[src/rtl/video_fetch_arbiter.sv]
// video_fetch_arbiter
//   Shares one banked SRAM port set between a peripheral bus slave and a
//   video prefetch engine. The video engine streams words from a wrapping
//   read pointer into a small FIFO. The bus slave serves reads and writes
//   that fall inside its address window.
//
//   Optional feature macro: VIDEO_UNDERRUN_DETECT_EN
//     When defined, a pop while the FIFO is empty sets a sticky video_underrun
//     flag. When undefined, video_underrun is tied to 0.
//
// Ports
//   clk, rst_n              clock, asynchronous active-low reset
//   peripheralBus_*         bus slave: we/oe strobes, byte address, byte
//                           select, write data, busy, read data, read valid
//                           (requestOutput)
//   video_enable/start      fetch enable; start pulse that flushes the FIFO
//                           and loads video_startAddress
//   video_pop/data/valid    FIFO consumer side
//   video_underrun          sticky pop-while-empty flag
//   sram_*                  shared SRAM port; one active-low csb per bank;
//                           sram_dout carries bank b at bits 32b+31:32b
module video_fetch_arbiter #(
  parameter int          BANKS             = 2,
  parameter int          SRAM_ADDRESS_SIZE = 9,
  parameter int          FIFO_DEPTH        = 4,
  parameter logic [23:0] BASE_ADDRESS      = 24'h000000,
  localparam int         AW                = SRAM_ADDRESS_SIZE + $clog2(BANKS)
) (
  input  logic                         clk,
  input  logic                         rst_n,
  input  logic                         peripheralBus_we,
  input  logic                         peripheralBus_oe,
  input  logic [23:0]                  peripheralBus_address,
  input  logic [3:0]                   peripheralBus_byteSelect,
  input  logic [31:0]                  peripheralBus_dataWrite,
  output logic                         peripheralBus_busy,
  output logic [31:0]                  peripheralBus_dataRead,
  output logic                         requestOutput,
  input  logic                         video_enable,
  input  logic                         video_start,
  input  logic [AW-1:0]                video_startAddress,
  input  logic                         video_pop,
  output logic [31:0]                  video_data,
  output logic                         video_valid,
  output logic                         video_underrun,
  output logic [BANKS-1:0]             sram_csb,
  output logic                         sram_web,
  output logic [3:0]                   sram_wmask,
  output logic [SRAM_ADDRESS_SIZE-1:0] sram_addr,
  output logic [31:0]                  sram_din,
  input  logic [32*BANKS-1:0]          sram_dout
);
  localparam int          BW        = (BANKS > 1) ? $clog2(BANKS) : 1;
  localparam int          PW        = $clog2(FIFO_DEPTH);
  localparam int          CW        = PW + 1;
  localparam logic [24:0] WIN_BYTES = 25'(4 * BANKS * (2 ** SRAM_ADDRESS_SIZE));
  localparam logic [24:0] WIN_END   = {1'b0, BASE_ADDRESS} + WIN_BYTES;

  logic [BANKS-1:0][31:0] w_dout;
  assign w_dout = sram_dout;

  // State
  logic [AW-1:0] r_vptr;
  logic [CW-1:0] r_count;
  logic [PW-1:0] r_wr, r_rd;
  logic [31:0]   r_mem [FIFO_DEPTH];
  logic [31:0]   r_last;
  logic          r_rd_vid, r_rd_bus;
  logic [BW-1:0] r_rd_bank;

  // Bus decode (window-relative word address)
  logic                         w_in_win, w_bus_req, w_bus_wr;
  logic [AW-1:0]                w_bus_word;
  logic [BW-1:0]                w_bus_bank, w_vid_bank;
  logic [SRAM_ADDRESS_SIZE-1:0] w_bus_row, w_vid_row;

  assign w_in_win   = (peripheralBus_we | peripheralBus_oe) &&
                      (peripheralBus_address >= BASE_ADDRESS) &&
                      ({1'b0, peripheralBus_address} < WIN_END);
  assign w_bus_word = AW'((peripheralBus_address - BASE_ADDRESS) >> 2);
  assign w_bus_bank = BW'(w_bus_word >> SRAM_ADDRESS_SIZE);
  assign w_bus_row  = w_bus_word[SRAM_ADDRESS_SIZE-1:0];
  assign w_vid_bank = BW'(r_vptr >> SRAM_ADDRESS_SIZE);
  assign w_vid_row  = r_vptr[SRAM_ADDRESS_SIZE-1:0];
  assign w_bus_wr   = peripheralBus_we;
  // The master keeps oe high during the data-return cycle; that cycle is
  // the completion, not a new request.
  assign w_bus_req  = w_in_win & ~r_rd_bus;

  // Arbitration. Only one access is ever in flight, so only the video
  // read in flight counts against FIFO space.
  logic [CW-1:0] w_fill;
  logic          w_vid_want, w_vid_gnt, w_bus_gnt;

  assign w_fill     = r_count + CW'(r_rd_vid);
  assign w_vid_want = video_enable & ~video_start & (w_fill < CW'(FIFO_DEPTH));
  assign w_vid_gnt  = w_vid_want & (~w_bus_req | (r_count <= CW'(FIFO_DEPTH / 2)));
  assign w_bus_gnt  = w_bus_req & ~w_vid_gnt;

  // SRAM port and bus handshake; rst_n gates everything so reset takes
  // effect mid-cycle rather than at the next edge.
  always_comb begin
    sram_csb   = '1;
    sram_web   = 1'b1;
    sram_wmask = '0;
    sram_addr  = '0;
    sram_din   = '0;
    if (rst_n && w_vid_gnt) begin
      sram_csb[w_vid_bank] = 1'b0;
      sram_addr            = w_vid_row;
    end else if (rst_n && w_bus_gnt) begin
      sram_csb[w_bus_bank] = 1'b0;
      sram_addr            = w_bus_row;
      if (w_bus_wr) begin
        sram_web   = 1'b0;
        sram_wmask = peripheralBus_byteSelect;
        sram_din   = peripheralBus_dataWrite;
      end
    end
  end

  assign peripheralBus_busy     = rst_n & w_bus_req & ~(w_bus_gnt & w_bus_wr);
  assign requestOutput          = r_rd_bus;
  assign peripheralBus_dataRead = r_rd_bus ? w_dout[r_rd_bank] : '0;

  // FIFO. A start flush wins over a same-cycle push or pop.
  logic w_push, w_pop;
  assign w_push      = r_rd_vid & ~video_start;
  assign w_pop       = video_pop & (r_count != '0) & ~video_start;
  assign video_valid = (r_count != '0);
  assign video_data  = video_valid ? r_mem[r_rd] : r_last;

  always_ff @(posedge clk) begin
    if (w_push) r_mem[r_wr] <= w_dout[r_rd_bank];
  end

  always_ff @(posedge clk or negedge rst_n) begin
    if (!rst_n) begin
      r_vptr    <= '0;
      r_count   <= '0;
      r_wr      <= '0;
      r_rd      <= '0;
      r_last    <= '0;
      r_rd_vid  <= 1'b0;
      r_rd_bus  <= 1'b0;
      r_rd_bank <= '0;
    end else begin
      r_rd_vid <= w_vid_gnt;
      r_rd_bus <= w_bus_gnt & ~w_bus_wr;
      if (w_vid_gnt)      r_rd_bank <= w_vid_bank;
      else if (w_bus_gnt) r_rd_bank <= w_bus_bank;
      if (video_start) begin
        r_vptr  <= video_startAddress;
        r_count <= '0;
        r_wr    <= '0;
        r_rd    <= '0;
      end else begin
        if (w_vid_gnt) r_vptr <= r_vptr + 1'b1;
        if (w_push) r_wr <= r_wr + 1'b1;
        if (w_pop) begin
          r_last <= r_mem[r_rd];
          r_rd   <= r_rd + 1'b1;
        end
        if (w_push && !w_pop)      r_count <= r_count + 1'b1;
        else if (w_pop && !w_push) r_count <= r_count - 1'b1;
      end
    end
  end

`ifdef VIDEO_UNDERRUN_DETECT_EN
  logic r_underrun;
  always_ff @(posedge clk or negedge rst_n) begin
    if (!rst_n)                            r_underrun <= 1'b0;
    else if (video_start)                  r_underrun <= 1'b0;
    else if (video_pop && r_count == '0)   r_underrun <= 1'b1;
  end
  assign video_underrun = r_underrun;
`else
  assign video_underrun = 1'b0;
`endif

endmodule

[config.mk]
export PLATFORM = ihp-sg13g2
export DESIGN_NAME = video_fetch_arbiter
export DESIGN_NICKNAME = d
export VERILOG_FILES = /design/src/rtl/video_fetch_arbiter.sv
export SDC_FILE = /design/constraint.sdc
export NUM_CORES = 1
export LEC_CHECK = 0
export BUFFER_PORTS_ARGS = -buffer_cell sg13g2_buf_2
export CAP_MARGIN = 5
export CORE_ASPECT_RATIO = 1.75
export CORE_MARGIN = 22
export CORE_UTILIZATION = 43
export CTS_CLUSTER_SIZE = 4
export DETAILED_ROUTE_END_ITERATION = 8
export GPL_TIMING_DRIVEN = 0
export PLACE_DENSITY_LB_ADDON = 0.08
export SYNTH_ARGS = -nofsm -noshare
export SYNTH_HDL_FRONTEND = slang
export SYNTH_SLANG_ARGS = --single-unit
[constraint.sdc]
create_clock -name clk -period 1.5 [get_ports clk]
set_clock_uncertainty 0.2 [all_clocks]
set_input_delay 0.15 -clock clk [delete_from_list [all_inputs] [get_ports clk]]
set_output_delay 0.15 -clock clk [all_outputs]
set_load 0.02 [all_outputs]
==> results of run 1 <==
## cells in the mapped netlist, drive strengths merged
master	count	share of area, %
a21o	11	0.81
a21oi	140	7.4
a221oi	1	0.085
a22oi	4	0.25
and2	72	3.8
and3	4	0.30
and4	3	0.25
buf	82	5.1
dfrbpq	180	51
inv	9	0.29
mux2	64	6.8
mux4	32	7.1
nand2	46	1.9
nand2b	4	0.21
nand3	40	2.1
nand3b	2	0.15
nand4	4	0.25
nor2	116	4.9
nor2b	40	2.1
nor3	9	0.48
nor4	3	0.32
o21ai	48	2.5
or2	2	0.11
or3	2	0.15
or4	6	0.51
tiehi	1	0.042
tielo	1	0.042
xnor2	4	0.34
xor2	4	0.34
## metrics by stage
step	area (sq um)	setup slack (ns)	hold slack (ns)	utilization, %	setup TNS (ns)
3_5_place_dp	21000	-0.617	0.0766	53.4	-79.34
3_3_place_gp	20400	-0.497	0.0721	52.0	-32.28
2_1_floorplan	18200	0.0124	0.00872	-	0
6_report	27900	-0.481	0.00874	71.1	-31.95
4_1_cts	26200	-0.485	-0.0763	66.7	-38.53
5_1_grt	27900	-0.566	0.00337	71.1	-45.16
## area by class of cell
| type | count | area (sq um) |
|---|---|---|
| Clock buffer | 49 | 1500 |
| Sequential cell | 180 | 8830 |
| Timing Repair Buffer | 498 | 7600 |
| Fill cell | 1638 | 11400 |
| Inverter | 9 | 68.9 |
| Multi-Input combinational cell | 661 | 7760 |
| Clock inverter | 12 | 65.3 |
| Tie cell | 129 | 936 |
| Buffer | 69 | 1180 |
## critical path: cells and delay by family
| family | cells | cell delay [ns] |
|---|---|---|
| buf+inv | 7 | 0.88 |
| simple gates | 4 | 0.57 |
## timing repair
item | CTS | global route
setup endpoints to repair | 277 | 250
pin swaps | 32 | 35
endpoints found under the hold margin | 146 | 1
resized for setup | 290 | 151
setup buffers | 52 | 50
cloned | 0 | 0
## routing by layer
metal	routed length, microns	part of all wire [%]
Metal2	28500	55
Metal3	21800	42
Metal4	1190	2.3
Metal5	6	0.012
## power by group through the flow
stage          combinational, uW  clock, uW  sequential [uW]
2_1_floorplan               2020          0             8480
3_3_place_gp                2950          0             8600
3_5_place_dp                3070          0             8610
4_1_cts                     3610       4780             8600
5_1_grt                     4930       4960             8680
6_report                    4640       4760             8600
## kinds of logic after synthesis
logic type | share of synthesized area, %
xor+xnor | 0.676
mux | 13.9
compound gates | 11.1
other cells | 0.0845
simple gates | 17.6
buf+inv | 5.34
flops | 51.3
## flip-flops by register name, summed over array words and instances (netlist names)
register	cells
r_rd_bank	1
r_rd_vid	1
requestOutput	1
r_vptr	10
r_wr	2
r_mem	128
r_last	32
r_count	3
r_rd	2
## final timing paths
path	slack (ns)	start	cells after the start	end
worst max-delay path	-0.48	video_start	11	sram_din[17]
worst min-delay path	0.009	video_enable	5	r_rd_bank
worst max register to register	-0.04	r_count[2]	11	r_last[5]
worst min register to register	0.08	r_mem[1][6]	2	r_mem[1][6]
max in group asynchronous	0.60	rst_n	4	r_vptr[2]
min in group asynchronous	0.07	rst_n	2	requestOutput
==> metrics, run 1 <==
cells after synthesis=934; clock period minus worst slack=1.98 ns; Sequential Power Share=47.8%; Tot Pwr=18000 uW; Hold Vio Cnt, Final=0; Layout Area Growth over Synthesis=62.7%; Arr. time, crit path=1.63 ns; DIE AREA=60200 sq um; worst setup path category=in -> out; Post-DRT Antenna Nets=0; slowest stage cell on the critical path=dlygate4sd3_1; chip width=195 microns; busiest grt layer=Metal2; combinational power share=25.8%; max-fanout violation count=1; outcome=finished with violations; DRC=0; port buffer count=252; failing checks=fanout limit, setup timing; Global Route Metal2 Usage=29.2%; cell chain of the critical path=buf_2, dlygate4sd3_1, nand2b_1, or3_1, and4_1, buf_8, buf_16, buf_16, buf_16, and2_2, buf_8; n_taps=0; Setup violations, final=132; most frequent cells in the layout=buf_2, dfrbpq_1, buf_8; standard-cell rows=69; Slew @ Worst Pin=0.304 ns; average wire per standard cell=32.0 microns; clock tree sinks=180; vias after detailed routing=9343; CP Capture Type=output port; slack of the critical path=-0.481 ns; Slew HR=87.9%; first-pass GRT wire length=73600 microns; io pins=257; dpl cells=1388; CTS clock-pin slew for the worst setup and hold paths=0.03 ns; slowest stage delay, CP=0.42 ns; layout cell share with drive strength beyond 1=34.7%; Die H=308 microns; largest net degree at the start of global routing=17; Seq cells post-synth=180; Clock Tree Root=buf_8; Cell Pwr Density=644 nW/um^2; vias in the first global route=9434; nets=1738; GRT Util Overall=11.0%; Metal3 track demand over resource=16.2%; sw power=3850 uW; number of diodes=0; Worst path most repeated cell=buf_16; cell area after synthesis=17200 sq um; Sw Share=21.4%; fin crit share=132%; P_leak=1.04 uW; internal power=14100 uW; initial antenna violation count=0; drt initial violations=502; GR Util Metal4=0.216%; worst-path maximum fanout=8; Max-Cap Viols=0; Peak VDD IR=0.00996 V; CTS buffer count=49; CTS Buffer Depth=3; final non-filler cell total=1607; startpoint types=primary input; most common cell after layout, fill and taps aside=buf_2; CTS tree=built; Skew-Pair Late Insertion Delay=0.37 ns; Clk pwr share=26.4%; core footprint=39300 sq um; register area share after synthesis=51.3%; RSZ-0062 raised after global routing=yes; drt first pass iters=5; total gr overflow=0; Initial Util=43.7%; Ys Warns=1; vias per cell=5.81; GPL Wtd Cong=0.618; Post-CTS Hold Fix Bufs=81; Detail Placement HPWL=36700 microns; Unique masters post-synth=37; Max Fclk=0.505 GHz; Slew Limit Fails=0; Hold Crit Class=in -> reg; Mean Syn Cell Area=18.4 sq um; Routed WL=51500 microns; htree depth=5; Critical Path RT=1.15 ns
Note: power is estimated with default switching activity, not from simulation.
==> run 2, diff against run 1 <==
--- a/config.mk
+++ b/config.mk
@@ -8,7 +8,6 @@
 export BUFFER_PORTS_ARGS = -buffer_cell sg13g2_buf_2
 export CAP_MARGIN = 5
 export CORE_ASPECT_RATIO = 1.75
-export CORE_MARGIN = 22
 export CORE_UTILIZATION = 43
 export CTS_CLUSTER_SIZE = 4
 export DETAILED_ROUTE_END_ITERATION = 8
==> constraint.sdc (replaced) <==
create_clock -name clk -period 1.5 [get_ports clk]
set_clock_uncertainty 0.2 [all_clocks]
set_input_delay 0.15 -clock clk [delete_from_list [all_inputs] [get_ports clk]]
set_output_delay 0.15 -clock clk [all_outputs]
set_load 0.01 [all_outputs]
==> metrics, run 2 (synthesized netlist as in run 1, its figures left out) <==
CP Capture Type=flop; startpoint types=flop; most common cell after layout, fill and taps aside=buf_2; largest registers=r_mem x128, r_last x32, r_vptr x10; sw power=3630 uW; final non-filler cell total=1672; CTS tree=built; nets=1803; Setup violations, final=108; vias per cell=5.68; Max-Cap Viols=0; DP Worst Slack=-0.727 ns; Clk pwr share=27.5%; Critical Path RT=1.54 ns; Sequential Power Share=49.5%; vias in the first global route=9665; Worst path most repeated cell=buf_1; Most flops, register=r_mem; Cell Pwr Density=629 nW/um^2; outcome=finished with violations; core footprint=39300 sq um; clock tree sinks=180; n_taps=0; chip width=186 microns; initial antenna violation count=0; Slew HR=87.0%; placed cell areas=20900 sq um; Clock Tree Root=buf_8; Peak VDD IR=0.0108 V; slowest stage cell on the critical path=dfrbpq_2; Post-DRT Antenna Nets=0; P_leak=1.02 uW; Initial Util=43.7%; DIE AREA=55700 sq um; clock period minus worst slack=2.08 ns; failing checks=fanout limit, setup timing; first-pass GRT wire length=71700 microns; DRC=0; drt initial violations=637; layout cell share with drive strength beyond 1=32.0%; Hold Vio Cnt, Final=0; average wire per standard cell=29.8 microns; Slew Limit Fails=0; slowest stage delay, CP=0.19 ns; RSZ-0062 raised after global routing=yes; vias after detailed routing=9491; GRT Util Overall=11.5%; Layout Area Growth over Synthesis=61.1%; Die H=299 microns; worst-path maximum fanout=2; max reg flops=128; fin crit share=139%; largest net degree at the start of global routing=17; Fillers=1714; Arr. time, crit path=2.12 ns; worst setup path category=reg -> reg; internal power=13800 uW; post-route cell area=27700 sq um; Slew @ Worst Pin=0.326 ns; standard-cell rows=69; slack of the critical path=-0.578 ns; CP Buf/Inv Count=15; Max Fclk=0.481 GHz; Hold Crit Class=in -> reg; dpl cells=1389; number of diodes=0; combinational power share=23.1%; Top delay family on crit path=buffers and inverters; port buffer count=252; total gr overflow=0; GPL Wtd Cong=0.613; cell chain of the critical path=nor4_2, buf_2, buf_1, buf_1, buf_1, buf_1, buf_1, buf_1, buf_1, buf_1, buf_1, buf_1, buf_1, buf_1, buf_1, nand4_1, buf_2, a21o_1, nand3_1; htree depth=5; io pins=257; max-fanout violation count=1; drt first pass iters=5; CTS buffer count=49; Detail Placement HPWL=35100 microns; most frequent cells in the layout=buf_2, dfrbpq_1, buf_1; Routed WL=49800 microns; Sw Share=20.9%; Skew-Pair Late Insertion Delay=0.37 ns; CTS clock-pin slew for the worst setup and hold paths=0.03 ns; CTS Buffer Depth=3
## run 2: layer usage
layer	routed length [microns]	GRT usage, %
Metal5	10	0
Metal4	1910	0.429
Metal3	20700	17.2
Metal2	27200	29.4
## run 2: timing repair
item	4_1_cts	5_1_grt
endpoints found under the hold margin	146	0
pin swaps	47	50
hold buffers	82	0
setup buffers	89	85
endpoints found under the setup margin	279	271
resized for setup	257	151
## run 2: power by group through the flow
stage	clock network [uW]	logic [uW]	registers [uW]
2_1_floorplan	0	1830	8480
5_1_grt	5020	4330	8690
4_1_cts	4800	3510	8590
3_5_place_dp	0	2860	8620
6_report	4780	4010	8610
3_3_place_gp	0	2750	8600
## run 2: tightest hold or removal path: cells and delay by family
family | cells | cell delay, ns
buffers and inverters | 1 | 0.06
and+or+nand+nor | 3 | 0.32
## run 2: final timing paths
check | slack [ns] | cells past startpoint | end | from
setup / recovery | -0.58 | 19 | r_vptr[9] | requestOutput
hold / removal | 0.0007 | 4 | r_rd_vid | video_start
setup reg to reg | -0.58 | 19 | r_vptr[9] | requestOutput
hold reg to reg | 0.08 | 2 | r_mem[1][26] | r_mem[1][26]
max in group asynchronous | 0.50 | 4 | r_last[13] | rst_n
min in group asynchronous | 0.11 | 3 | r_wr[1] | rst_n
## run 2: layout make-up
cell class | count | area (sq um) | share of cell area [%]
flip-flops and latches | 180 | 8840 | 31.9
multi-input cells | 661 | 7670 | 27.7
repair buffers | 561 | 7260 | 26.2
clock buffers | 49 | 1500 | 5.44
plain buffers | 71 | 1300 | 4.71
tie cells | 129 | 936 | 3.38
inverters | 9 | 90.7 | 0.328
clock inverters | 12 | 65.3 | 0.236
## run 2: stage by stage
step                util [%]  setup TNS (ns)  power (uW)  hold slack (ns)
floorplan                  -               0       10300          0.00872
global placement        51.9          -45.62       11300           0.0720
detailed placement      53.3          -90.05       11500           0.0765
CTS                     66.3          -52.10       16900          -0.0233
global route            70.4          -43.52       18000          0.00641
finish                  70.4          -31.75       17400         0.000732
==> run 3, diff against run 2 <==
--- a/config.mk
+++ b/config.mk
@@ -8,7 +8,7 @@
 export BUFFER_PORTS_ARGS = -buffer_cell sg13g2_buf_2
 export CAP_MARGIN = 5
 export CORE_ASPECT_RATIO = 1.75
-export CORE_UTILIZATION = 43
+export CORE_UTILIZATION = 49
 export CTS_CLUSTER_SIZE = 4
 export DETAILED_ROUTE_END_ITERATION = 8
 export GPL_TIMING_DRIVEN = 0
==> metrics, run 3 (synthesized netlist as in run 1, its figures left out) <==
vias in the first global route=9575; internal power=13500 uW; number of diodes=0; Peak VDD IR=0.00534 V; placed cell areas=20900 sq um; worst reg2reg path depth=12; io pins=257; Tot Pwr=17200 uW; core footprint=34700 sq um; Arr. time, crit path=1.67 ns; Metal3 wire length=20900 microns; Sequential Power Share=50.3%; layout cell share with drive strength beyond 1=32.3%; CTS tree=built; drt initial violations=604; outcome=finished with violations; standard-cell rows=65; RSZ-0062 raised after global routing=yes; max reg flops=128; WHS Endpoint=r_mem[1][11]; Max Fclk=0.494 GHz; Hold Vio Cnt, Final=0; Slew @ Worst Pin=0.328 ns; Post-DRT Antenna Nets=0; CP Capture Type=output port; worst-path maximum fanout=8; most frequent cells in the layout=buf_2, dfrbpq_1, tiehi; chip width=177 microns; Metal4 Routed Length=3300 microns; slack of the critical path=-0.525 ns; post-route cell area=27600 sq um; n_taps=0; drt first pass iters=5; Die H=283 microns; initial antenna violation count=0; reg2reg setup slack=-0.11 ns; CTS buffer count=49; Setup violations, final=145; first-pass GRT wire length=72500 microns; WHS Path Cells=2; Initial Util=49.5%; final non-filler cell total=1609; Clock Tree Root=buf_8; sw power=3650 uW; fin crit share=135%; average wire per standard cell=32.2 microns; Layout Utilization=79.7%; Sw Share=21.3%; nets=1740; clock period minus worst slack=2.02 ns; startpoint types=flop; vias per cell=5.96; Layout Area Growth over Synthesis=60.9%; Top Layer Used=Metal5; TNS Setup=-37.03 ns; max-fanout violation count=1; CTS clock-pin slew for the worst setup and hold paths=0.03 ns; dpl cells=1388; Slew HR=86.9%; vias after detailed routing=9589; port buffer count=252; Cell Pwr Density=621 nW/um^2; DRC=0; Hold Crit Start=r_mem[1][11]; Crit Reg-Reg Endpoint=r_last[18]; failing checks=fanout limit, setup timing; clock tree sinks=180; DIE AREA=49900 sq um; combinational power share=21.5%; Slew Limit Fails=0; htree depth=5; most common cell after layout, fill and taps aside=buf_2; largest net degree at the start of global routing=17; Hold Crit Class=reg -> reg; Routed WL=51900 microns; Clk pwr share=28.2%; GPL Wtd Cong=0.617; wl on Metal2=27700 microns; total gr overflow=0; largest registers=r_mem x128, r_last x32, r_vptr x10; reg-to-reg startpoint=r_count[2]; worst setup path category=reg -> out; P_leak=0.765 uW; CTS Buffer Depth=3; Skew-Pair Late Insertion Delay=0.37 ns; Detail Placement HPWL=34300 microns; Max-Cap Viols=0; Critical Path RT=1.15 ns; GRT Util Overall=12.9%; Most flops, register=r_mem
## run 3: changes by cell type in the layout (fill, tap and decap cells not counted), moves of 7 or more
cell,change
buf_1,-59
a21oi_1,+17
a21oi_2,-17
buf_2,-16
buf_16,+13
buf_4,-9
nor2_1,-7
nor2_2,+7
## run 3: what timing repair did
action | in CTS | in global routing
setup endpoints to repair | 276 | 274
setup buffers | 51 | 47
gates resized for setup | 282 | 152
pin swaps | 50 | 26
hold endpoints to repair | 151 | 1
hold buffers | 85 | 3
## run 3: layout make-up
cell class | count | area [sq um]
fillers | 1255 | 7030
repair buffers | 503 | 7090
clock inverters | 12 | 65.3
plain buffers | 66 | 1500
inverters | 9 | 74.4
flip-flops and latches | 180 | 8840
clock buffers | 49 | 1500
multi-input cells | 661 | 7630
tie cells | 129 | 936
## run 3: critical path: stages (launching register included)
cell,delay [ns]
dfrbpq_2,0.19
nor4_2,0.10
and2_2,0.15
buf_8,0.08
buf_16,0.06
buf_16,0.06
nand3_1,0.08
buf_4,0.12
buf_8,0.09
buf_16,0.07
a21o_1,0.13
a21oi_2,0.07
buf_2,0.11
## run 3: how the worst max path moves through the flow
stage | from | to | slack [ns] | cells after the start
after floorplan | requestOutput | sram_din[22] | 0.03 | 9
after global placement | rst_n | sram_din[10] | -0.47 | 6
after detailed placement | rst_n | sram_din[11] | -1.17 | 12
after CTS | requestOutput | sram_din[11] | -0.65 | 12
after global routing | requestOutput | sram_addr[3] | -0.63 | 12
final | requestOutput | sram_addr[3] | -0.52 | 12
## run 3: per-stage QoR
stage          setup WS (ns)  hold WS, ns
3_3_place_gp          -0.475       0.0719
4_1_cts               -0.650      -0.0471
5_1_grt               -0.631       0.0779
6_report              -0.525       0.0836
3_5_place_dp           -1.17       0.0758
2_1_floorplan         0.0270      0.00872
## run 3: per-layer routing
layer   GRT usage, %  vias to the layer above
Metal5             0                        -
Metal4         0.904                        2
Metal3          18.9                      356
Metal2          33.4                     4592
Metal1             -                     4639
## run 3: power groups by stage
stage | combinational, uW | clock (uW) | sequential [uW]
2_1_floorplan | 1830 | 0 | 8480
3_3_place_gp | 2700 | 0 | 8590
3_5_place_dp | 2820 | 0 | 8620
4_1_cts | 3420 | 4810 | 8590
5_1_grt | 3970 | 5050 | 8710
6_report | 3690 | 4850 | 8630
